Note: the PDK is modified. The flow below ran on IHP SG13G2 with a modified .lib file, in which the cells' delays, pin capacitances and power were randomly rescaled. The results are therefore not those of the original IHP SG13G2. The other PDK files (.lef, .gds, wire RC) are unchanged.

$ cat src/rtl/hazard_scoreboard_unit_if.sv
// Pipeline-side bundle of the hazard scoreboard: ID-stage operand/destination
// information in, stall/flush controls and performance counters out.
interface hazard_scoreboard_unit_if #(
  parameter int REG_ADDR_W = 5,
  parameter int CNT_W      = 16
);
  logic [REG_ADDR_W-1:0] ID_RegRs;
  logic [REG_ADDR_W-1:0] ID_RegRt;
  logic                  ID_UseRs;
  logic                  ID_UseRt;
  logic [REG_ADDR_W-1:0] ID_WriteReg;
  logic                  ID_RegWrite;
  logic                  ID_MemRead;
  logic                  branch;
  logic                  branch_taken;
  logic                  mem_stall_i;

  logic                  IF_Flush;
  logic                  ID_Flush;
  logic                  PC_Write;
  logic                  IF_ID_PipeRegWrite;
  logic [1:0]            hazard_cause;
  logic [CNT_W-1:0]      stall_cnt;
  logic [CNT_W-1:0]      flush_cnt;

  // The pipeline drives the ID-stage view and consumes the controls.
  modport master (
    output ID_RegRs, ID_RegRt, ID_UseRs, ID_UseRt, ID_WriteReg, ID_RegWrite,
           ID_MemRead, branch, branch_taken, mem_stall_i,
    input  IF_Flush, ID_Flush, PC_Write, IF_ID_PipeRegWrite, hazard_cause,
           stall_cnt, flush_cnt
  );

  modport slave (
    input  ID_RegRs, ID_RegRt, ID_UseRs, ID_UseRt, ID_WriteReg, ID_RegWrite,
           ID_MemRead, branch, branch_taken, mem_stall_i,
    output IF_Flush, ID_Flush, PC_Write, IF_ID_PipeRegWrite, hazard_cause,
           stall_cnt, flush_cnt
  );
endinterface

$ cat src/rtl/hazard_scoreboard_unit.sv
// Stall/flush controller for the 5-stage MIPS pipeline built around a
// per-register countdown of cycles until each in-flight result is forwardable.
module hazard_scoreboard_unit #(
  parameter int REG_ADDR_W = 5,
  parameter int ALU_LAT    = 1,
  parameter int LOAD_LAT   = 2,
  parameter int CNT_W      = 16
) (
  input  logic                     clk_i,
  input  logic                     rst_i,
  hazard_scoreboard_unit_if.slave  hz
);

  localparam int NREG = 1 << REG_ADDR_W;
  localparam int CW   = $clog2(LOAD_LAT + 1);

  localparam logic [CW-1:0] ALU_CNT  = CW'(ALU_LAT);
  localparam logic [CW-1:0] LOAD_CNT = CW'(LOAD_LAT);
  localparam logic [CW-1:0] ONE_CNT  = CW'(1);

  typedef enum logic [1:0] {
    CAUSE_NONE = 2'd0,
    CAUSE_OP   = 2'd1,
    CAUSE_BR   = 2'd2,
    CAUSE_MEM  = 2'd3
  } cause_e;

  logic [CW-1:0]    cnt [NREG];
  logic [CW-1:0]    cnt_rs, cnt_rt;
  logic             rs_ready, rt_ready, op_stall, issue;
  logic [CW-1:0]    dest_cnt;
  cause_e           cause;
  logic             if_flush, id_flush, pc_write, ifid_we;
  logic [CNT_W-1:0] stall_q, flush_q;

  assign cnt_rs = cnt[hz.ID_RegRs];
  assign cnt_rt = cnt[hz.ID_RegRt];

  // Branches compare in ID, so they need the value one cycle earlier than an
  // EX consumer, which can still pick it up from the forwarding network.
  assign rs_ready = !hz.ID_UseRs || (hz.ID_RegRs == '0) ||
                    (hz.branch ? (cnt_rs == '0) : (cnt_rs <= ONE_CNT));
  assign rt_ready = !hz.ID_UseRt || (hz.ID_RegRt == '0) ||
                    (hz.branch ? (cnt_rt == '0) : (cnt_rt <= ONE_CNT));
  assign op_stall = !(rs_ready && rt_ready);
  assign issue    = !hz.mem_stall_i && !op_stall;
  assign dest_cnt = hz.ID_MemRead ? LOAD_CNT : ALU_CNT;

  always_comb begin
    // NOTE: every output of this block gets a default first, so no path through
    // the if/else chain leaves a signal unassigned and infers a latch.
    cause    = CAUSE_NONE;
    if_flush = 1'b0;
    id_flush = 1'b0;
    pc_write = 1'b1;
    ifid_we  = 1'b1;
    if (rst_i) begin
      if (hz.mem_stall_i) begin
        cause    = CAUSE_MEM;
        pc_write = 1'b0;
        ifid_we  = 1'b0;
      end else if (op_stall) begin
        cause    = hz.branch ? CAUSE_BR : CAUSE_OP;
        pc_write = 1'b0;
        ifid_we  = 1'b0;
        id_flush = 1'b1;
      end else if (hz.branch && hz.branch_taken) begin
        if_flush = 1'b1;
      end
    end
  end

  // NOTE: the scoreboard is an array of flops, not a RAM, and every entry must
  // be cleared on reset so no stale pending result survives into the next run.
  // Sequential state uses non-blocking assignments so all entries update from
  // the same pre-edge values.
  always_ff @(posedge clk_i) begin
    if (!rst_i) begin
      for (int r = 0; r < NREG; r++) cnt[r] <= '0;
    end else if (!hz.mem_stall_i) begin
      // Entry 0 is left untouched after reset, so it reads as "ready" forever.
      for (int r = 1; r < NREG; r++) begin
        if (issue && hz.ID_RegWrite && (hz.ID_WriteReg == REG_ADDR_W'(r)))
          cnt[r] <= dest_cnt;
        else if (cnt[r] != '0)
          cnt[r] <= cnt[r] - 1'b1;
      end
    end
  end

  always_ff @(posedge clk_i) begin
    if (!rst_i) begin
      stall_q <= '0;
      flush_q <= '0;
    end else begin
      if (((cause == CAUSE_OP) || (cause == CAUSE_BR)) && (stall_q != '1))
        stall_q <= stall_q + 1'b1;
      if (if_flush && (flush_q != '1))
        flush_q <= flush_q + 1'b1;
    end
  end

  assign hz.IF_Flush           = if_flush;
  assign hz.ID_Flush           = id_flush;
  assign hz.PC_Write           = pc_write;
  assign hz.IF_ID_PipeRegWrite = ifid_we;
  assign hz.hazard_cause       = cause;
  assign hz.stall_cnt          = stall_q;
  assign hz.flush_cnt          = flush_q;

endmodule

$ cat src/flat_wrapper.sv
// flat-port wrapper written by rule: the top's interface ports become plain ports
module hazard_scoreboard_unit_flat 
#(
  parameter int REG_ADDR_W = 5,
  parameter int ALU_LAT    = 1,
  parameter int LOAD_LAT   = 2,
  parameter int CNT_W      = 16
)
  (clk_i, rst_i, hz_ID_RegRs, hz_ID_RegRt, hz_ID_UseRs, hz_ID_UseRt, hz_ID_WriteReg, hz_ID_RegWrite, hz_ID_MemRead, hz_branch, hz_branch_taken, hz_mem_stall_i, hz_IF_Flush, hz_ID_Flush, hz_PC_Write, hz_IF_ID_PipeRegWrite, hz_hazard_cause, hz_stall_cnt, hz_flush_cnt);
  hazard_scoreboard_unit_if #(.REG_ADDR_W(REG_ADDR_W), .CNT_W(CNT_W)) hz_i ();
  input  logic clk_i;
  input  logic rst_i;
  input wire logic [$bits(hz_i.ID_RegRs)-1:0] hz_ID_RegRs;
  input wire logic [$bits(hz_i.ID_RegRt)-1:0] hz_ID_RegRt;
  input wire logic [$bits(hz_i.ID_UseRs)-1:0] hz_ID_UseRs;
  input wire logic [$bits(hz_i.ID_UseRt)-1:0] hz_ID_UseRt;
  input wire logic [$bits(hz_i.ID_WriteReg)-1:0] hz_ID_WriteReg;
  input wire logic [$bits(hz_i.ID_RegWrite)-1:0] hz_ID_RegWrite;
  input wire logic [$bits(hz_i.ID_MemRead)-1:0] hz_ID_MemRead;
  input wire logic [$bits(hz_i.branch)-1:0] hz_branch;
  input wire logic [$bits(hz_i.branch_taken)-1:0] hz_branch_taken;
  input wire logic [$bits(hz_i.mem_stall_i)-1:0] hz_mem_stall_i;
  output wire logic [$bits(hz_i.IF_Flush)-1:0] hz_IF_Flush;
  output wire logic [$bits(hz_i.ID_Flush)-1:0] hz_ID_Flush;
  output wire logic [$bits(hz_i.PC_Write)-1:0] hz_PC_Write;
  output wire logic [$bits(hz_i.IF_ID_PipeRegWrite)-1:0] hz_IF_ID_PipeRegWrite;
  output wire logic [$bits(hz_i.hazard_cause)-1:0] hz_hazard_cause;
  output wire logic [$bits(hz_i.stall_cnt)-1:0] hz_stall_cnt;
  output wire logic [$bits(hz_i.flush_cnt)-1:0] hz_flush_cnt;
  assign hz_i.ID_RegRs = hz_ID_RegRs;
  assign hz_i.ID_RegRt = hz_ID_RegRt;
  assign hz_i.ID_UseRs = hz_ID_UseRs;
  assign hz_i.ID_UseRt = hz_ID_UseRt;
  assign hz_i.ID_WriteReg = hz_ID_WriteReg;
  assign hz_i.ID_RegWrite = hz_ID_RegWrite;
  assign hz_i.ID_MemRead = hz_ID_MemRead;
  assign hz_i.branch = hz_branch;
  assign hz_i.branch_taken = hz_branch_taken;
  assign hz_i.mem_stall_i = hz_mem_stall_i;
  assign hz_IF_Flush = hz_i.IF_Flush;
  assign hz_ID_Flush = hz_i.ID_Flush;
  assign hz_PC_Write = hz_i.PC_Write;
  assign hz_IF_ID_PipeRegWrite = hz_i.IF_ID_PipeRegWrite;
  assign hz_hazard_cause = hz_i.hazard_cause;
  assign hz_stall_cnt = hz_i.stall_cnt;
  assign hz_flush_cnt = hz_i.flush_cnt;
  hazard_scoreboard_unit #(.REG_ADDR_W(REG_ADDR_W), .ALU_LAT(ALU_LAT), .LOAD_LAT(LOAD_LAT), .CNT_W(CNT_W)) u_core (.clk_i(clk_i), .rst_i(rst_i), .hz(hz_i));
endmodule
$ cat config.mk
export PLATFORM = ihp-sg13g2
export DESIGN_NAME = hazard_scoreboard_unit_flat
export DESIGN_NICKNAME = d
export VERILOG_FILES = /design/src/rtl/hazard_scoreboard_unit_if.sv /design/src/rtl/hazard_scoreboard_unit.sv /design/src/flat_wrapper.sv
export SDC_FILE = /design/constraint.sdc
export NUM_CORES = 1
export LEC_CHECK = 0
export BUFFER_PORTS_ARGS = -buffer_cell sg13g2_buf_2
export CORE_MARGIN = 25
export CORE_UTILIZATION = 45
export CTS_BUF_LIST = sg13g2_buf_8 sg13g2_buf_16
export DETAILED_ROUTE_END_ITERATION = 10
export GPL_TIMING_DRIVEN = 0
export HOLD_SLACK_MARGIN = 0.05
export LIB_FILES = /design/modified/sg13g2_stdcell_typ_1p20V_25C.lib
export PLACE_DENSITY = 0.6
export REMOVE_ABC_BUFFERS = 1
export SLEW_MARGIN = 40
export SYNTH_ARGS = -nofsm -noshare
export SYNTH_HDL_FRONTEND = slang
export SYNTH_SLANG_ARGS = --single-unit
$ cat constraint.sdc
create_clock -name clk_i -period 7.9 [get_ports clk_i]
set_input_delay 0.79 -clock clk_i [delete_from_list [all_inputs] [get_ports clk_i]]
set_output_delay 0.79 -clock clk_i [all_outputs]
set_load 0.1 [all_outputs]
$ cat ihp-sg13g2_excerpts/config.mk
# Some lines of ihp-sg13g2/config.mk
# A value set with ?= is a default, which the design's own settings replace.
export DONT_USE_CELLS += \
sg13g2_lgcp_1 \
sg13g2_sighold \
sg13g2_slgcp_1 \
sg13g2_dfrbp_2
export MIN_ROUTING_LAYER    ?= Metal2
export MAX_ROUTING_LAYER    ?= Metal5
$ cat ihp-sg13g2_excerpts/tech.lef
# Some lines of ihp-sg13g2/lef/sg13g2_tech.lef
LAYER Metal1
  TYPE ROUTING ;
  DIRECTION HORIZONTAL ;
  PITCH 0.42 ;
  WIDTH 0.16 ;
END Metal1
LAYER Metal2
  TYPE ROUTING ;
  DIRECTION VERTICAL ;
  PITCH 0.48 ;
  WIDTH 0.20 ;
END Metal2
LAYER Metal3
  TYPE ROUTING ;
  DIRECTION HORIZONTAL ;
  PITCH 0.42 ;
  WIDTH 0.20 ;
END Metal3
LAYER Metal4
  TYPE ROUTING ;
  DIRECTION VERTICAL ;
  PITCH 0.48 ;
  WIDTH 0.20 ;
END Metal4
LAYER Metal5
  TYPE ROUTING ;
  DIRECTION HORIZONTAL ;
  PITCH 0.42 ;
  WIDTH 0.20 ;
END Metal5
# Some lines of ihp-sg13g2/lef/sg13g2_stdcell.lef
SITE CoreSite
  CLASS CORE ;
  SIZE 0.48 BY 3.78 ;
END CoreSite
$ cat ihp-sg13g2_excerpts/setRC.tcl
# Some lines of ihp-sg13g2/setRC.tcl
# kohm/um and pF/um, for estimates until the routed wires are extracted.
set_layer_rc -layer Metal2 -resistance 2.53519E-03 -capacitance 1.69121E-04
set_layer_rc -layer Metal3 -resistance 1.54329E-03 -capacitance 1.82832E-04
set_layer_rc -layer Metal4 -resistance 6.31424E-04 -capacitance 1.66454E-04
set_layer_rc -layer Metal5 -resistance 6.84051E-04 -capacitance 8.57431E-05
set_wire_rc -signal -resistance 2.07259E-03 -capacitance 1.73072E-04
set_wire_rc -clock -resistance 2.48603E-03 -capacitance 1.44812E-04
$ cat ihp-sg13g2_excerpts/modified/cells.lib
/* Modified .lib (not the original IHP SG13G2 values) */
/* An excerpt, not the whole library; the values are the modified ones that the flow read. Cells:
   for some kinds of gate, the type with the most instances after synthesis of run 1. Some cells of
   the worst setup path after synthesis of run 1 are included. Delay tables are given for some arcs
   of that path, cut to the rows and columns near its slews and loads. Of an arc's conditions, only
   those that set its delay on the path are kept. The other tables are samples, cut to their first
   index points. Other cells, attributes and tables are omitted. */
/* /design/modified/sg13g2_stdcell_typ_1p20V_25C.lib (modified) */
library (sg13g2_stdcell_typ_1p20V_25C) {
  delay_model : table_lookup;
  capacitive_load_unit (1,pf);
  leakage_power_unit : "1pW";
  time_unit : "1ns";
  voltage_unit : "1V";
  nom_voltage : 1.2;
  power_lut_template (POWER_7x7ds1) {
    variable_1 : input_transition_time;
    variable_2 : total_output_net_capacitance;
  }
  lu_table_template (TIMING_DELAY_7x7ds1) {
    variable_1 : input_net_transition;
    variable_2 : total_output_net_capacitance;
  }
  power_lut_template (passive_POWER_7x1ds1) {
    variable_1 : input_transition_time;
  }
  cell (sg13g2_a21oi_1) {
    area : 9.072;
    cell_leakage_power : 89.2921;
    pin (Y) {
      direction : "output";
      function : "!((A1*A2)+B1)";
      max_capacitance : 0.3;
    }
    pin (A1) {
      direction : "input";
      capacitance : 0.00325503;
      rise_capacitance : 0.00322479;
      fall_capacitance : 0.00328527;
    }
    pin (A2) {
      direction : "input";
      capacitance : 0.00329345;
      rise_capacitance : 0.00334349;
      fall_capacitance : 0.00324341;
    }
    pin (B1) {
      direction : "input";
      capacitance : 0.00310855;
      rise_capacitance : 0.0031847;
      fall_capacitance : 0.00303241;
    }
  }
  cell (sg13g2_a221oi_1) {
    area : 14.5152;
    pin (Y) {
      direction : "output";
      function : "!((A1*A2)+(B1*B2)+C1)";
      max_capacitance : 0.3;
      timing () {
        related_pin : "B1";
        timing_sense : negative_unate;
        timing_type : combinational;
        when : "(A1 * !A2 * B2 * !C1)";
        cell_fall (TIMING_DELAY_7x7ds1) {
          index_1 ("0.0186, 0.0966");
          index_2 ("0.001, 0.0234");
          values ( \
            "0.0502686, 0.154597", \
            "0.0849587, 0.201154" \
          );
        }
      }
    }
    pin (A1) {
      direction : "input";
      capacitance : 0.00320387;
      rise_capacitance : 0.00317655;
      fall_capacitance : 0.0032312;
    }
    pin (A2) {
      direction : "input";
      capacitance : 0.00324267;
      rise_capacitance : 0.00329482;
      fall_capacitance : 0.00319053;
    }
    pin (B1) {
      direction : "input";
      capacitance : 0.00315849;
      rise_capacitance : 0.00314951;
      fall_capacitance : 0.00316748;
    }
    pin (B2) {
      direction : "input";
      capacitance : 0.00326224;
      rise_capacitance : 0.00333207;
      fall_capacitance : 0.00319242;
    }
    pin (C1) {
      direction : "input";
      capacitance : 0.00308437;
      rise_capacitance : 0.00316804;
      fall_capacitance : 0.0030007;
    }
  }
  cell (sg13g2_and2_1) {
    area : 9.072;
    cell_leakage_power : 130.73;
    pin (X) {
      direction : "output";
      function : "(A*B)";
      max_capacitance : 0.3;
      timing () {
        related_pin : "A";
        timing_sense : positive_unate;
        timing_type : combinational;
        cell_rise (TIMING_DELAY_7x7ds1) {
          index_1 ("0.0186, 0.0966");
          index_2 ("0.001, 0.0234, 0.039");
          values ( \
            "0.0848608, 0.172905, 0.228845", \
            "0.126064, 0.215354, 0.271196" \
          );
        }
      }
    }
    pin (A) {
      direction : "input";
      capacitance : 0.00226288;
      rise_capacitance : 0.00226449;
      fall_capacitance : 0.00226126;
    }
    pin (B) {
      direction : "input";
      capacitance : 0.00225715;
      rise_capacitance : 0.00230465;
      fall_capacitance : 0.00220964;
    }
  }
  cell (sg13g2_buf_1) {
    area : 7.2576;
    cell_leakage_power : 81.6346;
    pin (X) {
      direction : "output";
      function : "A";
      max_capacitance : 0.3;
    }
    pin (A) {
      direction : "input";
      capacitance : 0.00242183;
      rise_capacitance : 0.00245322;
      fall_capacitance : 0.00239043;
    }
  }
  cell (sg13g2_buf_4) {
    area : 14.5152;
    pin (X) {
      direction : "output";
      function : "A";
      max_capacitance : 1.2;
      timing () {
        related_pin : "A";
        timing_sense : positive_unate;
        timing_type : combinational;
        cell_fall (TIMING_DELAY_7x7ds1) {
          index_1 ("0.0186, 0.0966, 0.174");
          index_2 ("0.001, 0.0936");
          values ( \
            "0.101785, 0.206433", \
            "0.162748, 0.26904", \
            "0.202976, 0.312668" \
          );
        }
      }
    }
    pin (A) {
      direction : "input";
      capacitance : 0.0039613;
      rise_capacitance : 0.00412934;
      fall_capacitance : 0.00379327;
    }
  }
  cell (sg13g2_buf_8) {
    area : 23.5872;
    pin (X) {
      direction : "output";
      function : "A";
      max_capacitance : 2.4;
      timing () {
        related_pin : "A";
        timing_sense : positive_unate;
        timing_type : combinational;
        cell_rise (TIMING_DELAY_7x7ds1) {
          index_1 ("0.0186, 0.0966");
          index_2 ("0.001, 0.1872");
          values ( \
            "0.0910688, 0.209799", \
            "0.152696, 0.273343" \
          );
        }
      }
    }
    pin (A) {
      direction : "input";
      capacitance : 0.00916538;
      rise_capacitance : 0.00931847;
      fall_capacitance : 0.00901231;
    }
  }
  cell (sg13g2_dfrbpq_1) {
    area : 48.9888;
    cell_leakage_power : 413.518;
    pin (Q) {
      direction : "output";
      function : "IQ";
      max_capacitance : 0.3;
      timing () {
        related_pin : "CLK";
        timing_sense : non_unate;
        timing_type : rising_edge;
        cell_rise (TIMING_DELAY_7x7ds1) {
          index_1 ("0.0186, 0.0966");
          index_2 ("0.001, 0.0234");
          values ( \
            "0.254789, 0.361136", \
            "0.316029, 0.423314" \
          );
        }
      }
    }
    pin (CLK) {
      direction : "input";
      capacitance : 0.00285277;
      rise_capacitance : 0.00305843;
      fall_capacitance : 0.00261283;
      internal_power () {
        rise_power (passive_POWER_7x1ds1) {
          index_1 ("0.0186, 0.0966, 0.174");
          values ( \
            "0.0086165, 0.00831519, 0.00833578" \
          );
        }
      }
    }
    pin (D) {
      direction : "input";
      capacitance : 0.00146221;
      rise_capacitance : 0.00145182;
      fall_capacitance : 0.00147261;
    }
    pin (RESET_B) {
      direction : "input";
      capacitance : 0.00523926;
      rise_capacitance : 0.00524949;
      fall_capacitance : 0.00523073;
    }
    ff (IQ,IQN) {
      clear : "RESET_B'";
      clocked_on : "CLK";
      next_state : "D";
    }
  }
  cell (sg13g2_inv_1) {
    area : 5.4432;
    cell_leakage_power : 37.1719;
    pin (Y) {
      direction : "output";
      function : "!(A)";
      max_capacitance : 0.3;
      timing () {
        related_pin : "A";
        timing_sense : negative_unate;
        timing_type : combinational;
        cell_rise (TIMING_DELAY_7x7ds1) {
          index_1 ("0.0186, 0.0966, 0.174");
          index_2 ("0.001, 0.0234, 0.039");
          values ( \
            "0.0252946, 0.104423, 0.157609", \
            "0.0489951, 0.156676, 0.211981", \
            "0.0608349, 0.198067, 0.259822" \
          );
        }
      }
    }
    pin (A) {
      direction : "input";
      capacitance : 0.00229396;
      rise_capacitance : 0.00233536;
      fall_capacitance : 0.00225257;
    }
  }
  cell (sg13g2_mux2_1) {
    area : 18.144;
    cell_leakage_power : 182.291;
    pin (X) {
      direction : "output";
      function : "(!S*A0)+(S*A1)";
      max_capacitance : 0.3;
      internal_power () {
        related_pin : "S";
        rise_power (POWER_7x7ds1) {
          index_1 ("0.0186, 0.0966, 0.174");
          index_2 ("0.001, 0.0234");
          values ( \
            "0.0107106, 0.0111597", \
            "0.0106028, 0.0110291", \
            "0.010566, 0.0109088" \
          );
        }
      }
    }
    pin (A0) {
      direction : "input";
      capacitance : 0.00328105;
      rise_capacitance : 0.00333115;
      fall_capacitance : 0.00323093;
    }
    pin (A1) {
      direction : "input";
      capacitance : 0.00340384;
      rise_capacitance : 0.00345374;
      fall_capacitance : 0.00335394;
    }
    pin (S) {
      direction : "input";
      capacitance : 0.00595937;
      rise_capacitance : 0.00601398;
      fall_capacitance : 0.00590476;
    }
  }
  cell (sg13g2_mux4_1) {
    area : 38.1024;
    pin (X) {
      direction : "output";
      function : "(A0*(!S0*!S1))+(A1*(S0*!S1))+(A2*(!S0*S1))+(A3*(S0*S1))";
      max_capacitance : 0.3;
      timing () {
        related_pin : "S0";
        timing_sense : negative_unate;
        timing_type : combinational;
        when : "(A2 * !A3 * S1)";
        cell_fall (TIMING_DELAY_7x7ds1) {
          index_1 ("0.0186, 0.0966, 0.174");
          index_2 ("0.001, 0.0234");
          values ( \
            "0.288356, 0.408153", \
            "0.346953, 0.466542", \
            "0.384334, 0.503792" \
          );
        }
      }
    }
    pin (A0) {
      direction : "input";
      capacitance : 0.00328323;
      rise_capacitance : 0.00333454;
      fall_capacitance : 0.00323193;
    }
    pin (A1) {
      direction : "input";
      capacitance : 0.00325649;
      rise_capacitance : 0.00330465;
      fall_capacitance : 0.00320835;
    }
    pin (A2) {
      direction : "input";
      capacitance : 0.00328164;
      rise_capacitance : 0.0033309;
      fall_capacitance : 0.00323237;
    }
    pin (A3) {
      direction : "input";
      capacitance : 0.00335452;
      rise_capacitance : 0.0034024;
      fall_capacitance : 0.00330662;
    }
    pin (S0) {
      direction : "input";
      capacitance : 0.00973356;
      rise_capacitance : 0.0116002;
      fall_capacitance : 0.00786694;
    }
    pin (S1) {
      direction : "input";
      capacitance : 0.0059213;
      rise_capacitance : 0.00598649;
      fall_capacitance : 0.0058561;
    }
  }
  cell (sg13g2_nand2_1) {
    area : 7.2576;
    cell_leakage_power : 35.7481;
    pin (Y) {
      direction : "output";
      function : "!(A*B)";
      max_capacitance : 0.3;
    }
    pin (A) {
      direction : "input";
      capacitance : 0.00277049;
      rise_capacitance : 0.00281053;
      fall_capacitance : 0.00273045;
    }
    pin (B) {
      direction : "input";
      capacitance : 0.002859;
      rise_capacitance : 0.00297219;
      fall_capacitance : 0.00274579;
    }
  }
  cell (sg13g2_nand4_1) {
    area : 10.8864;
    pin (Y) {
      direction : "output";
      function : "!(A*B*C*D)";
      max_capacitance : 0.3;
      timing () {
        related_pin : "D";
        timing_sense : negative_unate;
        timing_type : combinational;
        cell_fall (TIMING_DELAY_7x7ds1) {
          index_1 ("0.0186, 0.0966");
          index_2 ("0.001, 0.0234");
          values ( \
            "0.107014, 0.336548", \
            "0.140344, 0.374081" \
          );
        }
      }
    }
    pin (A) {
      direction : "input";
      capacitance : 0.00275619;
      rise_capacitance : 0.00278637;
      fall_capacitance : 0.002726;
    }
    pin (B) {
      direction : "input";
      capacitance : 0.00288993;
      rise_capacitance : 0.0029827;
      fall_capacitance : 0.00279714;
    }
    pin (C) {
      direction : "input";
      capacitance : 0.00290791;
      rise_capacitance : 0.00301288;
      fall_capacitance : 0.00280293;
    }
    pin (D) {
      direction : "input";
      capacitance : 0.00287937;
      rise_capacitance : 0.00299642;
      fall_capacitance : 0.00276232;
    }
  }
  cell (sg13g2_nor2_1) {
    area : 7.2576;
    cell_leakage_power : 58.8757;
    pin (Y) {
      direction : "output";
      function : "!(A+B)";
      max_capacitance : 0.3;
      timing () {
        related_pin : "A";
        timing_sense : negative_unate;
        timing_type : combinational;
        cell_rise (TIMING_DELAY_7x7ds1) {
          index_1 ("0.0186, 0.0966, 0.174");
          index_2 ("0.001, 0.0234, 0.039");
          values ( \
            "0.0448843, 0.185021, 0.281085", \
            "0.0702033, 0.218323, 0.314709", \
            "0.0839608, 0.24738, 0.344996" \
          );
        }
      }
    }
    pin (A) {
      direction : "input";
      capacitance : 0.00301027;
      rise_capacitance : 0.00298206;
      fall_capacitance : 0.00303849;
    }
    pin (B) {
      direction : "input";
      capacitance : 0.00288987;
      rise_capacitance : 0.00296284;
      fall_capacitance : 0.00281689;
    }
  }
  cell (sg13g2_o21ai_1) {
    area : 9.072;
    cell_leakage_power : 102.578;
    pin (Y) {
      direction : "output";
      function : "!((A1+A2)*B1)";
      max_capacitance : 0.3;
      timing () {
        related_pin : "A2";
        timing_sense : negative_unate;
        timing_type : combinational;
        cell_rise (TIMING_DELAY_7x7ds1) {
          index_1 ("0.0186, 0.0966");
          index_2 ("0.108, 0.18");
          values ( \
            "0.797254, 1.29094", \
            "0.834034, 1.32767" \
          );
        }
      }
      internal_power () {
        related_pin : "B1";
        rise_power (POWER_7x7ds1) {
          index_1 ("0.0186, 0.0966, 0.174");
          index_2 ("0.001, 0.0234");
          values ( \
            "0.00165709, 0.00215961", \
            "0.00150703, 0.00192866", \
            "0.00165211, 0.00178712" \
          );
        }
      }
    }
    pin (A1) {
      direction : "input";
      capacitance : 0.00266352;
      rise_capacitance : 0.0027367;
      fall_capacitance : 0.00259035;
    }
    pin (A2) {
      direction : "input";
      capacitance : 0.00263907;
      rise_capacitance : 0.00278676;
      fall_capacitance : 0.00249139;
    }
    pin (B1) {
      direction : "input";
      capacitance : 0.00253561;
      rise_capacitance : 0.0026067;
      fall_capacitance : 0.00246452;
    }
  }
  cell (sg13g2_or2_1) {
    area : 9.072;
    pin (X) {
      direction : "output";
      function : "(A+B)";
      max_capacitance : 0.3;
      timing () {
        related_pin : "B";
        timing_sense : positive_unate;
        timing_type : combinational;
        cell_fall (TIMING_DELAY_7x7ds1) {
          index_1 ("0.0186, 0.0966, 0.174");
          index_2 ("0.001, 0.0234");
          values ( \
            "0.141927, 0.248812", \
            "0.194662, 0.302975", \
            "0.232064, 0.342877" \
          );
        }
      }
    }
    pin (A) {
      direction : "input";
      capacitance : 0.00229594;
      rise_capacitance : 0.00228715;
      fall_capacitance : 0.00230472;
    }
    pin (B) {
      direction : "input";
      capacitance : 0.00213632;
      rise_capacitance : 0.00218453;
      fall_capacitance : 0.0020881;
    }
  }
  cell (sg13g2_or3_1) {
    area : 12.7008;
    cell_leakage_power : 110.95;
    pin (X) {
      direction : "output";
      function : "(A+B+C)";
      max_capacitance : 0.3;
    }
    pin (A) {
      direction : "input";
      capacitance : 0.00241263;
      rise_capacitance : 0.00242247;
      fall_capacitance : 0.0024028;
    }
    pin (B) {
      direction : "input";
      capacitance : 0.0023507;
      rise_capacitance : 0.00238487;
      fall_capacitance : 0.00231652;
    }
    pin (C) {
      direction : "input";
      capacitance : 0.00223486;
      rise_capacitance : 0.00232443;
      fall_capacitance : 0.00214531;
    }
  }
  cell (sg13g2_tiehi) {
    area : 7.2576;
    cell_leakage_power : 36.5816;
    pin (L_HI) {
      direction : "output";
      function : "1";
    }
  }
  cell (sg13g2_xnor2_1) {
    area : 14.5152;
    cell_leakage_power : 95.4358;
    pin (Y) {
      direction : "output";
      function : "!(A^B)";
      max_capacitance : 0.3;
      timing () {
        related_pin : "A";
        timing_sense : non_unate;
        timing_type : combinational;
        cell_rise (TIMING_DELAY_7x7ds1) {
          index_1 ("0.0186, 0.0966");
          index_2 ("0.001, 0.0234");
          values ( \
            "0.08377, 0.287079", \
            "0.126184, 0.336618" \
          );
        }
      }
    }
    pin (A) {
      direction : "input";
      capacitance : 0.00646506;
      rise_capacitance : 0.00650323;
      fall_capacitance : 0.00642689;
    }
    pin (B) {
      direction : "input";
      capacitance : 0.00585156;
      rise_capacitance : 0.00587605;
      fall_capacitance : 0.00582706;
    }
  }
}
(results with the modified .lib)
# Yosys cells after proc, flatten, opt, wreduce, memory -nomap -nowiden
# Memory sizes are Yosys's and may differ from the RTL's.
# Index checks and enable logic that the tools add are counted.
# Widths: inputs -> output; s select.
# totals
reg_bits,32
latch_bits,0
ram_bits,64
romBits,0
input_bits,24
output_inout_bits,38
word_cells,574
n_memories,1
# mem_list
name,words,word_bits,read_ports,rd_clocked_by_memory_dff,wr,line,text
u_core.cnt,32,2,33,0,32,hazard_scoreboard_unit.sv:28,logic [CW-1:0] cnt [NREG];
# op_classes
add_sub_neg,33
mul,0
n_div,0
n_lt_le_gt_ge,2
eq_ne,35
shifts,0
mux,359
bitwise_logic,62
reduce_logical,80
# ops
cell,count
$mux 1,292
$mux 2,67
$eq 5x5->1 const B,16
$or 1x1->1,62
$reduce_bool 2->1,31
$sub 2x1->2 const B,31
$eq 5x4->1 const B,8
$logic_and 1x1->1,37
$add 16x1->16 const B,2
$ne 16x16->1 const B,2
$eq 5x3->1 const B,4
$eq 5x2->1 const B,2
$logic_not 5->1,2
$eq 5x1->1 const B,1
$logic_or 1x1->1,5
$le 2x1->1 const B,2
$logic_not 2->1,2
$logic_not 1->1,3
$eq 2x1->1 const B,1
$eq 2x2->1 const B,1

# Depth between registers and ports, before layout
# Gate-level depths: netlist of run 1.
# An unclocked memory read counts as a cell.
# depth
word_depth,14
ltp_mapped,13
ltp_nobuf,8

# Worst setup path before layout of run 1
# No wires, ideal clock.
# synth_timing
path_type,input -> output
start,input hz_ID_RegRs[2]
end,output hz_PC_Write
arrival_time_ps,3925
required_ps,7110
slack_ps,3185
stages,12
path_buffers,5
cell_sequence,buf_8 -> buf_16 -> mux4_1 -> nand2_1 -> nand4_1 -> nand4_1 -> a221oi_1 -> buf_4 -> or2_1 -> buf_2 -> o21ai_1 -> buf_1
# synth_via
elab_chain_cells,8
# synth_lines
element,line,text
"start, declared",flat_wrapper.sv:13,input wire logic [$bits(hz_i.ID_RegRs)-1:0] hz_ID_RegRs;
$mem_v2 32x2,-,
$le 2x1->1 or $logic_not 2->1 (tied branches),hazard_scoreboard_unit.sv:42,(hz.branch ? (cnt_rs == '0) : (cnt_rs <= ONE_CNT));
$mux 1,hazard_scoreboard_unit.sv:42,
$logic_or 1x1->1 *,hazard_scoreboard_unit.sv:41,assign rs_ready = !hz.ID_UseRs || (hz.ID_RegRs == '0) ||
$logic_and 1x1->1 *,hazard_scoreboard_unit.sv:45,assign op_stall = !(rs_ready && rt_ready);
$mux 1 * (3 in a row),-,
"end, declared",flat_wrapper.sv:25,output wire logic [$bits(hz_i.PC_Write)-1:0] hz_PC_Write;
# Mark *: on every way between the ends. The rest lies on a longest branch, timed or not.

# Worst setup path after layout of run 1
# layout_timing
start,input hz_ID_RegRt[2]
end,output hz_hazard_cause[1]
# layout_via
elab_chain_cells,8
# layout_lines
element,line,text
"start, declared",flat_wrapper.sv:14,input wire logic [$bits(hz_i.ID_RegRt)-1:0] hz_ID_RegRt;
$mem_v2 32x2,-,
$le 2x1->1 or $logic_not 2->1 (tied branches),hazard_scoreboard_unit.sv:44,(hz.branch ? (cnt_rt == '0) : (cnt_rt <= ONE_CNT));
$mux 1,hazard_scoreboard_unit.sv:44,
$logic_or 1x1->1 *,hazard_scoreboard_unit.sv:43,assign rt_ready = !hz.ID_UseRt || (hz.ID_RegRt == '0) ||
$logic_and 1x1->1 *,hazard_scoreboard_unit.sv:45,
$mux 2 *,hazard_scoreboard_unit.sv:62,end else if (op_stall) begin
$mux 2 *,hazard_scoreboard_unit.sv:58,if (hz.mem_stall_i) begin
$mux 2 *,hazard_scoreboard_unit.sv:57,if (rst_i) begin
"end, declared",flat_wrapper.sv:27,output wire logic [$bits(hz_i.hazard_cause)-1:0] hz_hazard_cause;
# Marks and branches as above.

# The excerpt's cells in the synthesized netlist of run 1
# synth_cell_usage
cell,count,total_area_um2
dfrbpq_1,94,4604.9
nand2_1,63,457.2
o21ai_1,55,499.0
inv_1,55,299.4
mux2_1,54,979.8
a21oi_1,52,471.7
nor2_1,46,333.8
buf_1,38,275.8
and2_1,33,299.4
mux4_1,22,838.3
nand4_1,16,174.2
or3_1,11,139.7
buf_8,9,212.3
a221oi_1,9,130.6
or2_1,9,81.6
buf_4,6,87.1
xnor2_1,1,14.5
tiehi,1,7.3
types not in the excerpt (16),197,2405.7
total,771,12312.3

# Worst setup path after synthesis of run 1, arc by arc
# No wires, ideal clock.
# synth_launch
path_type,input -> output
port_arrival_ns,0.7900
# synth_arcs
cell,arc,edges,in_slew_ns,load_cap_pF,arc_delay_ns
buf_8,A -> X,rise -> rise,0.0000,0.0418,0.1023
buf_16,A -> X,rise -> rise,0.0543,0.0868,0.1472
mux4_1,S0 -> X,rise -> fall,0.0599,0.0028,0.3287
nand2_1,B -> Y,fall -> rise,0.0559,0.0030,0.0583
nand4_1,D -> Y,rise -> fall,0.0496,0.0027,0.1381
nand4_1,A -> Y,fall -> rise,0.0992,0.0032,0.0785
a221oi_1,B1 -> Y,rise -> fall,0.0682,0.0038,0.0863
buf_4,A -> X,fall -> fall,0.0844,0.0277,0.1838
or2_1,B -> X,fall -> fall,0.0615,0.0028,0.1794
buf_2,A -> X,fall -> fall,0.0463,0.0248,0.1731
o21ai_1,A2 -> Y,fall -> rise,0.0828,0.1088,0.8332
buf_1,A -> X,rise -> rise,1.0748,0.1000,0.8262
# synth_capture
arrival_time_ns,3.9249
required_ns,7.1100
slack_ns,3.1851

(results with the modified .lib)
==> out/results.tsv, run 1 <==
stage	metric	value	unit
die	Die Ht	215.4	um
worst_setup_path	CP Capture Type	output port	
timing	actual slew at the worst max-slew pin	0.8005	ns
route	via count	6124	
die	Initial Util	46.01	%
clock_tree	setup bufs post-CTS	0	
grt	initial antenna violation count	0	
clock_tree	Hold-fix buffers, CTS	0	
clock_tree	total CTS buffers	17	
timing	# setup viols final	0	
worst_setup_path	FF-to-FF setup slack	4.48	ns
timing	fin. max-slew vios	0	
logic_synthesis	post-synthesis sequential area ratio	37.40	%
power_and_ir_drop	Pleak	566.0	nW
logic_synthesis	Synth cell types	34	
finish	Nets	970	
power_and_ir_drop	power per cell area	88.45	nW/um^2
finish	Seq. cell area	4605	sq um
logic_synthesis	Cells after Synth	771	
power_and_ir_drop	Final Power	1.227	mW
grt	largest net degree at the start of global routing	17	
route	Antenna Nets Post-Route	0	
route	DRC	0	
job	number of max-cap violations	0	
clock_tree	Root Buffer	buf_8	
route	TritonRoute pass-1 iters	5	
clock_tree	Clock Tree Buf Depth	2	
clock_tree	CTS Sinks	94	
logic_synthesis	ys flop type	dfrbpq_1	
power_and_ir_drop	Psw	0.2181	mW
finish	area of the multi-input gates	6463	sq um
power_and_ir_drop	Logic pwr share	8.4	%
finish	FILL cells	1535	
grt	first-pass GRT wire length	42540	um
worst_setup_path	WP data arrival	5.05	ns
grt	grt total ovfl	0	
timing	Final period util	73.91	%
clock_tree	clock latency on the worst-skew pair	0.55	ns
die	Tapcell Cnt	0	
finish	area grow syn2layout	12.72	%
worst_setup_path	Crit Path Class	in2out	
worst_setup_path	Critical Path RT	7.11	ns
die	Core Area	26760	sq um
grt	Tot GR Track Use	8.199	%
power_and_ir_drop	sequential power share	40.8	%
die	cell row count	43	
timing	unrepaired setup endpoints after global routing	no	
power_and_ir_drop	Max IR drop VDD	1.569	mV
run_status	violated checks	fanout limit	
run_status	status	finished with violations	
timing	max-fanout violation count	1	
die	die area	46400	sq um
die	I/O pins	62	
placement	I/O Buffers	61	
timing	Slew Limit Headroom	68.07	%
placement	routability-driven placement congestion ratio	0.5037	
power_and_ir_drop	Internal Pwr Total	1.009	mW
route	Routed WL	28020	um
clock_tree	# resized after CTS	0	
clock_tree	CTS tree	done	
route	WL Metal3	12660	um
power_and_ir_drop	Net Sw Frac	17.77	%
clock_tree	Clock Pin Slew Worst Setup and Hold Paths	0.06	ns
finish	share of cells above drive strength 1	9.514	%
logic_synthesis	YS warnings	1	
timing	setup ws final	2.061	ns
placement	worst slack, placed	2.079	ns
worst_setup_path	Critical Path Start Type	input port	
timing	clk_skew	0.006135	ns
route	via/cell ratio	6.474	
timing	setup TNS	0	ns
route	initial drt markers	458	
timing	fmax	171.3	MHz
grt	vias in the first global route	5974	
worst_setup_path	CP Max Fanout	8	
hold_path	hold crit path type	reg2reg	
placement	Final HPWL DP	22390	um
finish	diodes inserted	0	
timing	final hold violations	0	
die	Die X	215.4	um
logic_synthesis	Avg Cell Area, Syn	15.97	sq um
route	WL Metal2	14010	um
logic_synthesis	synthesized cell area	12310	sq um
power_and_ir_drop	Clk pwr share	50.8	%
finish	most frequent cells in the layout	94 x dfrbpq_1, 94 x tiehi, 71 x buf_1, 63 x nand2_1, 61 x buf_2	
route	wire length per cell	29.61	um
clock_tree	H-tree levels	4	
timing	post-route minimum period	5.839	ns
route	Metal4 wire len	1278	um
logic_synthesis	#FFs+latches synth	94	
==> synth_stat cells (all sizes together) (33+ instances only) <==
cell / n / share of area, %
buf: 69 / 7.6
nand3: 41 / 3.0
nor2: 46 / 2.7
a21oi: 52 / 3.8
nor3: 38 / 3.3
inv: 55 / 2.4
and2: 33 / 2.4
mux2: 54 / 8.0
o21ai: 55 / 4.1
dfrbpq: 94 / 37
nand2: 63 / 3.7
==> cell type report <==
cell class | count | area share, %
tie | 94 | 4.916
timing repair buffer | 132 | 7.700
sequential | 94 | 33.18
clock inverter | 2 | 0.07844
multi-input combinational | 552 | 46.57
clock buffer | 17 | 5.399
inverter | 55 | 2.157
==> logic make-up after synthesis <==
kind of cell	Yosys count	share of synthesized area (%)
XOR/XNOR	1	0.1179
AND/OR/NAND/NOR	332	25.95
multiplexers	76	14.77
flip-flops	94	37.40
AO/OA/AOI/OAI	143	11.65
buffers and inverters	124	10.05
other	1	0.05895
==> worst max-delay path: stages <==
cell      delay [ns]
buf_2           0.13
buf_1           0.53
buf_1           0.70
or4_1           0.45
nand3b_1        0.13
nor3_1          0.14
a22oi_1         0.10
a221oi_1        0.68
or2_1           0.62
o21ai_1         0.21
a21oi_1         0.15
buf_2           0.41
==> flip-flops by register name, indices dropped and copies added, names as in the netlist <==
name	count
u_core.hz.stall_cnt	16
u_core.cnt	62
u_core.hz.flush_cnt	16
==> worst paths after layout <==
check / start / depth (start not counted) / endpoint
setup reg to reg: u_core.cnt[13][1]$_SDFFCE_PN0P_ / 10 / u_core.hz.flush_cnt[10]$_SDFFE_PN0P_
hold / removal: u_core.hz.flush_cnt[11]$_SDFFE_PN0P_ / 2 / u_core.hz.flush_cnt[11]$_SDFFE_PN0P_
setup / recovery: hz_ID_RegRt[2] / 12 / hz_hazard_cause[1]
hold reg to reg: u_core.hz.flush_cnt[11]$_SDFFE_PN0P_ / 2 / u_core.hz.flush_cnt[11]$_SDFFE_PN0P_
==> power by group through the flow <==
| stage | sequential, mW | clock [mW] | combinational (mW) |
|---|---|---|---|
| 2_1_floorplan | 0.511 | 0 | 0.0500 |
| 3_3_place_gp | 0.510 | 0 | 0.0891 |
| 3_5_place_dp | 0.510 | 0 | 0.102 |
| 4_1_cts | 0.500 | 0.631 | 0.103 |
| 5_1_grt | 0.500 | 0.654 | 0.112 |
| 6_report | 0.501 | 0.623 | 0.104 |
==> per-stage QoR <==
step	instances	hold WS [ns]	utilization [%]	cell area [sq um]
4_1_cts	946	0.5089	51.86	13880
6_report	946	0.5042	51.86	13880
2_1_floorplan	795	0.4425	-	12050
3_5_place_dp	927	0.4815	49.02	13120
5_1_grt	946	0.5432	51.86	13880
3_3_place_gp	856	0.4666	47.09	12600
==> layer usage <==
layer / global-route usage (%) / share of wire (%)
Metal5: 0 / 0.21
Metal4: 0.2865 / 4.6
Metal3: 12.98 / 45
Metal2: 20.34 / 50
Note: power is estimated with default switching activity, not from simulation.
==> run 2: changes to the inputs <==
==> constraint.sdc (replaced) <==
create_clock -name clk_i -period 5.5 [get_ports clk_i]
set_input_delay 0.55 -clock clk_i [delete_from_list [all_inputs] [get_ports clk_i]]
set_output_delay 0.55 -clock clk_i [all_outputs]
set_load 0.1 [all_outputs]
(results with the modified .lib)
==> run 2 against run 1 <==
  * The run still ends with fanout limit unresolved
  * Combinational power is 43% higher
  * Register-to-register slack worse by 2.4 ns
  * Utilization about the same
  * Largest cell class unchanged
  * Count of clock-buffer cells in the layout unchanged
  * Global-route usage is the same
  * Critical path depth stayed put
  * Highest routed layer unchanged
==> out/results.tsv, run 2 (synthesis gave the netlist of run 1 again) <==
stage	metric	value	unit
run_status	status	finished with violations	
run_status	violated checks	fanout limit	
placement	I/O Buffers	61	
hold_path	min-delay src	hz_ID_MemRead	
route	TritonRoute pass-1 iters	5	
finish	Post-Route Utilization	51.87	%
timing	clk_skew	0.006139	ns
power_and_ir_drop	Internal Pwr Total	1.449	mW
placement	Cell Area, Placed	13120	sq um
worst_setup_path	Critical Path Start Type	input port	
worst_setup_path	WP data arrival	4.55	ns
finish	diodes inserted	0	
finish	area grow syn2layout	12.73	%
power_and_ir_drop	Psw	0.3135	mW
worst_setup_path	crit-path max cell delay	0.68	ns
power_and_ir_drop	Pleak	566.0	nW
clock_tree	Clock Tree Buf Depth	2	
grt	largest net degree at the start of global routing	17	
clock_tree	H-tree levels	4	
worst_setup_path	Worst R2R Start	u_core.cnt[13][1]$_SDFFCE_PN0P_	
timing	final hold violations	0	
grt	grt total ovfl	0	
timing	actual slew at the worst max-slew pin	0.7984	ns
power_and_ir_drop	power per cell area	127.0	nW/um^2
timing	max-fanout violation count	1	
grt	first-pass GRT wire length	42540	um
timing	Final period util	92.74	%
timing	# setup viols final	0	
route	WL Metal2	14120	um
timing	setup ws final	0.3991	ns
worst_setup_path	Critical Path RT	4.95	ns
route	wire length per cell	29.63	um
finish	max FFs per register	62	
placement	routability-driven placement congestion ratio	0.5037	
finish	Nets	970	
route	WL Metal3	12670	um
placement	Final HPWL DP	22390	um
placement	worst slack, placed	0.1591	ns
die	Core Area	26760	sq um
route	Metal4 wire len	1177	um
worst_setup_path	Crit Path Class	in2out	
worst_setup_path	crit-path cells	buf_2 > buf_1 > buf_2 > or4_1 > nand3b_1 > nor3_1 > a22oi_1 > a221oi_1 > or2_1 > o21ai_1 > a21oi_1 > buf_2	
job	number of max-cap violations	0	
clock_tree	CTS Sinks	94	
route	Routed WL	28030	um
die	Initial Util	46.01	%
timing	fin. max-slew vios	0	
timing	Slew Limit Headroom	68.16	%
grt	Tot GR Track Use	8.199	%
timing	post-route minimum period	5.101	ns
timing	unrepaired setup endpoints after global routing	no	
worst_setup_path	CP Max Fanout	8	
clock_tree	Clock Pin Slew Worst Setup and Hold Paths	0.06	ns
timing	fmax	196.0	MHz
hold_path	hold crit path type	in2reg	
die	Die Ht	215.4	um
finish	fin area	13880	sq um
finish	most frequent cells in the layout	94 x dfrbpq_1, 94 x tiehi, 70 x buf_1, 63 x nand2_1, 62 x buf_2	
worst_setup_path	CP Capture Type	output port	
clock_tree	clock latency on the worst-skew pair	0.55	ns
power_and_ir_drop	Logic pwr share	8.4	%
die	die area	46400	sq um
clock_tree	CTS tree	done	
power_and_ir_drop	sequential power share	40.8	%
route	via count	6105	
die	I/O pins	62	
worst_setup_path	Buf/Inv on CP	4	
die	Die X	215.4	um
finish	Largest Register	u_core.cnt	
die	cell row count	43	
finish	share of cells above drive strength 1	9.619	%
worst_setup_path	CP startpoint	hz_ID_RegRt[2]	
route	initial drt markers	447	
worst_setup_path	CP dominant cell by count	buf_2	
grt	initial antenna violation count	0	
worst_setup_path	delay-heaviest family, CP	buffers and inverters	
worst_setup_path	Slowest cell on crit path	a221oi_1	
clock_tree	Root Buffer	buf_8	
clock_tree	setup bufs post-CTS	0	
route	via/cell ratio	6.453	
timing	setup TNS	0	ns
grt	vias in the first global route	5974	
clock_tree	total CTS buffers	17	
power_and_ir_drop	Net Sw Frac	17.78	%
die	Tapcell Cnt	0	
route	DRC	0	
power_and_ir_drop	Max IR drop VDD	2.254	mV
power_and_ir_drop	Clk pwr share	50.8	%
route	Antenna Nets Post-Route	0	
[run 2: cell count changes in the layout (fill, tap and decap cells not counted)]
cell,previous run,this run
buf_1,71,70
buf_2,61,62
[run 2: layer usage]
layer	vias up	global-route usage [%]	share of wire (%)
Metal1	3086	-	-
Metal2	2820	20.34	50
Metal3	195	12.98	45
Metal4	4	0.2865	4.2
Metal5	-	0	0.21
[run 2: path summary, 6_finish.rpt]
path                                           to  slack (ns)  depth (start not counted)
max                            hz_hazard_cause[1]        0.40                         12
min                u_core.cnt[7][1]$_SDFFCE_PN0P_        0.33                          3
max reg2reg  u_core.hz.flush_cnt[10]$_SDFFE_PN0P_        2.07                         10
min reg2reg  u_core.hz.flush_cnt[11]$_SDFFE_PN0P_        0.50                          2
[run 2: repair_timing]
action | in CTS | in global routing
gates resized for setup | 0 | 1
endpoints found under the setup margin | 0 | 2
hold buffers | 0 | 0
[run 2: per-stage QoR]
stage / hold slack (ns) / power, mW / std cells
2_1_floorplan: 0.4425 / 0.8060 / 795
3_3_place_gp: 0.4666 / 0.8598 / 856
6_report: 0.3270 / 1.763 / 946
5_1_grt: 0.3032 / 1.818 / 946
4_1_cts: 0.2923 / 1.773 / 946
3_5_place_dp: 0.4815 / 0.8792 / 927
[run 2: layout make-up]
class / instances / area, sq um
Fill cell: 1535 / 12880
Multi-Input combinational cell: 552 / 6463
Sequential cell: 94 / 4605
Timing Repair Buffer: 132 / 1071
Clock buffer: 17 / 749.3
Tie cell: 94 / 682.2
Inverter: 55 / 299.4
Clock inverter: 2 / 10.89
[run 2: power by group through the flow]
| stage | Clock, mW | Combinational [mW] | Sequential, mW |
|---|---|---|---|
| 2_1_floorplan | 0 | 0.0719 | 0.734 |
| 3_3_place_gp | 0 | 0.128 | 0.732 |
| 3_5_place_dp | 0 | 0.147 | 0.732 |
| 4_1_cts | 0.907 | 0.147 | 0.719 |
| 5_1_grt | 0.939 | 0.161 | 0.718 |
| 6_report | 0.895 | 0.149 | 0.719 |
[run 2: worst min-delay path: cells and delay by family]
kind / cells / cell delay (ns)
buffers and inverters: 1 / 0.12
AO/OA/AOI/OAI: 1 / 0.07
AND/OR/NAND/NOR: 1 / 0.08
==> run 3: changes to the inputs <==
==> constraint.sdc (replaced) <==
create_clock -name clk_i -period 5.5 [get_ports clk_i]
set_input_delay 0.825 -clock clk_i [delete_from_list [all_inputs] [get_ports clk_i]]
set_output_delay 0.825 -clock clk_i [all_outputs]
set_load 0.1 [all_outputs]
(results with the modified .lib)
==> run 3 against run 2 <==
  * The flow still finishes with violations (fanout limit)
  * Register-to-register slack worse by 0.29 ns
  * Sequential cell count unchanged
  * Maximum frequency down 3.8%
  * Die area unchanged
  * Largest power group unchanged
  * Count of clock-buffer cells in the layout unchanged
  * Worst setup slack worse by 0.20 ns
  * Clock skew down 0.0010 ns
  * Power up 0.13%
  * First-iteration DRC count down 7.6%
  * Final cell count up 0.85%
==> out/results.tsv, run 3 (synthesis gave the netlist of run 1 again) <==
stage	metric	value	unit
clock_tree	H-tree levels	4	
placement	Final HPWL DP	22390	um
power_and_ir_drop	power per cell area	126.7	nW/um^2
finish	max FFs per register	62	
timing	final hold violations	0	
timing	Slew Limit Headroom	67.59	%
timing	clk_skew	0.005139	ns
route	TritonRoute pass-1 iters	4	
die	Tapcell Cnt	0	
finish	FILL cells	1534	
power_and_ir_drop	Pleak	563.7	nW
die	Initial Util	46.01	%
route	DRC	0	
finish	area of the multi-input gates	6463	sq um
placement	Cell Area, Placed	13120	sq um
hold_path	hold crit path type	reg2reg	
job	number of max-cap violations	0	
finish	share of cells above drive strength 1	9.539	%
timing	Min Hold Slack	0.5053	ns
finish	Seq. cell area	4605	sq um
run_status	status	finished with violations	
timing	Final period util	96.44	%
worst_setup_path	Critical Path Start Type	input port	
worst_setup_path	Critical Path RT	4.68	ns
grt	grt total ovfl	0	
timing	unrepaired setup endpoints after global routing	no	
clock_tree	CTS Sinks	94	
run_status	violated checks	fanout limit	
route	Antenna Nets Post-Route	0	
route	wire length per cell	29.52	um
die	Core Area	26760	sq um
placement	I/O Buffers	61	
route	WL Metal2	14230	um
grt	largest net degree at the start of global routing	17	
route	WL Metal3	12690	um
finish	area grow syn2layout	13.20	%
worst_setup_path	WP data arrival	4.48	ns
clock_tree	CTS tree	done	
clock_tree	Clock Pin Slew Worst Setup and Hold Paths	0.06	ns
grt	vias in the first global route	5994	
timing	fin. max-slew vios	0	
die	die area	46400	sq um
clock_tree	clock latency on the worst-skew pair	0.55	ns
route	initial drt markers	413	
route	Routed WL	28160	um
grt	Tot GR Track Use	8.231	%
route	via/cell ratio	6.382	
finish	fin area	13940	sq um
grt	first-pass GRT wire length	42690	um
worst_setup_path	Crit Path Class	in2out	
power_and_ir_drop	Max IR drop VDD	4.039	mV
die	cell row count	43	
worst_setup_path	CP Max Fanout	8	
timing	# setup viols final	0	
die	Die Ht	215.4	um
grt	initial antenna violation count	0	
timing	max-fanout violation count	1	
clock_tree	total CTS buffers	17	
die	Die X	215.4	um
finish	Nets	978	
worst_setup_path	CP Capture Type	output port	
timing	fmax	188.5	MHz
die	I/O pins	62	
finish	most frequent cells in the layout	94 x dfrbpq_1, 94 x tiehi, 78 x buf_1, 63 x nand2_1, 62 x buf_2	
timing	post-route minimum period	5.304	ns
finish	diodes inserted	0	
clock_tree	Clock Tree Buf Depth	2	
placement	routability-driven placement congestion ratio	0.5037	
finish	Largest Register	u_core.cnt	
timing	actual slew at the worst max-slew pin	0.8126	ns
route	via count	6088	
route	Metal4 wire len	1239	um
clock_tree	Root Buffer	buf_8	
[run 3: final cells by class]
| type | instances | area share [%] |
|---|---|---|
| Inverter | 55 | 2.148 |
| Tie cell | 94 | 4.895 |
| Sequential cell | 94 | 33.04 |
| Clock inverter | 2 | 0.07810 |
| Multi-Input combinational cell | 552 | 46.37 |
| Timing Repair Buffer | 140 | 8.097 |
| Clock buffer | 17 | 5.376 |
[run 3: power breakdown]
| group | switching [mW] | internal (mW) |
|---|---|---|
| clock network | 0.219 | 0.675 |
| logic | 0.0937 | 0.0581 |
| registers | 0.00161 | 0.717 |
[run 3: repair_timing]
| item | 4_1_cts | 5_1_grt |
|---|---|---|
| hold buffers | 0 | 0 |
| gates resized for setup | 1 | 0 |
| setup endpoints to repair | 5 | 2 |
| setup buffers | 3 | 5 |
| pin swaps | 1 | 1 |
[run 3: critical path, cell delays in order]
cell,delay [ns]
buf_2,0.13
buf_1,0.56
buf_2,0.58
mux4_1,0.39
nand2_1,0.10
a221oi_1,0.16
o21ai_1,0.08
a221oi_1,0.38
or2_1,0.51
o21ai_1,0.21
a21oi_1,0.15
buf_2,0.41
[run 3: path summary, 6_finish.rpt]
path | cells after the start | startpoint | slack [ns] | to
setup / recovery | 12 | hz_ID_RegRt[2] | 0.20 | hz_hazard_cause[1]
setup reg to reg | 10 | u_core.cnt[21][1]$_SDFFCE_PN0P_ | 1.78 | u_core.cnt[14][1]$_SDFFCE_PN0P_
hold / removal | 2 | u_core.hz.flush_cnt[11]$_SDFFE_PN0P_ | 0.51 | u_core.hz.flush_cnt[11]$_SDFFE_PN0P_
hold reg to reg | 2 | u_core.hz.flush_cnt[11]$_SDFFE_PN0P_ | 0.51 | u_core.hz.flush_cnt[11]$_SDFFE_PN0P_
[run 3: metal layers]
layer	up-vias	share of wire, %	GRT usage (%)
Metal5	-	0.036	0
Metal4	2	4.4	0.2865
Metal3	196	45	13.00
Metal2	2790	51	20.46
Metal1	3100	-	-
[run 3: through the flow]
stage	util [%]	power, mW	setup slack, ns	setup TNS (ns)	cells
global route	52.08	1.820	0.04700	0	954
floorplan	-	0.8060	0.06656	0	795
CTS	51.95	1.774	0.1603	0	949
detailed placement	49.02	0.8792	-0.3909	-1.448	927
global placement	47.09	0.8598	-0.2322	-0.8266	856
finish	52.08	1.765	0.1957	0	954
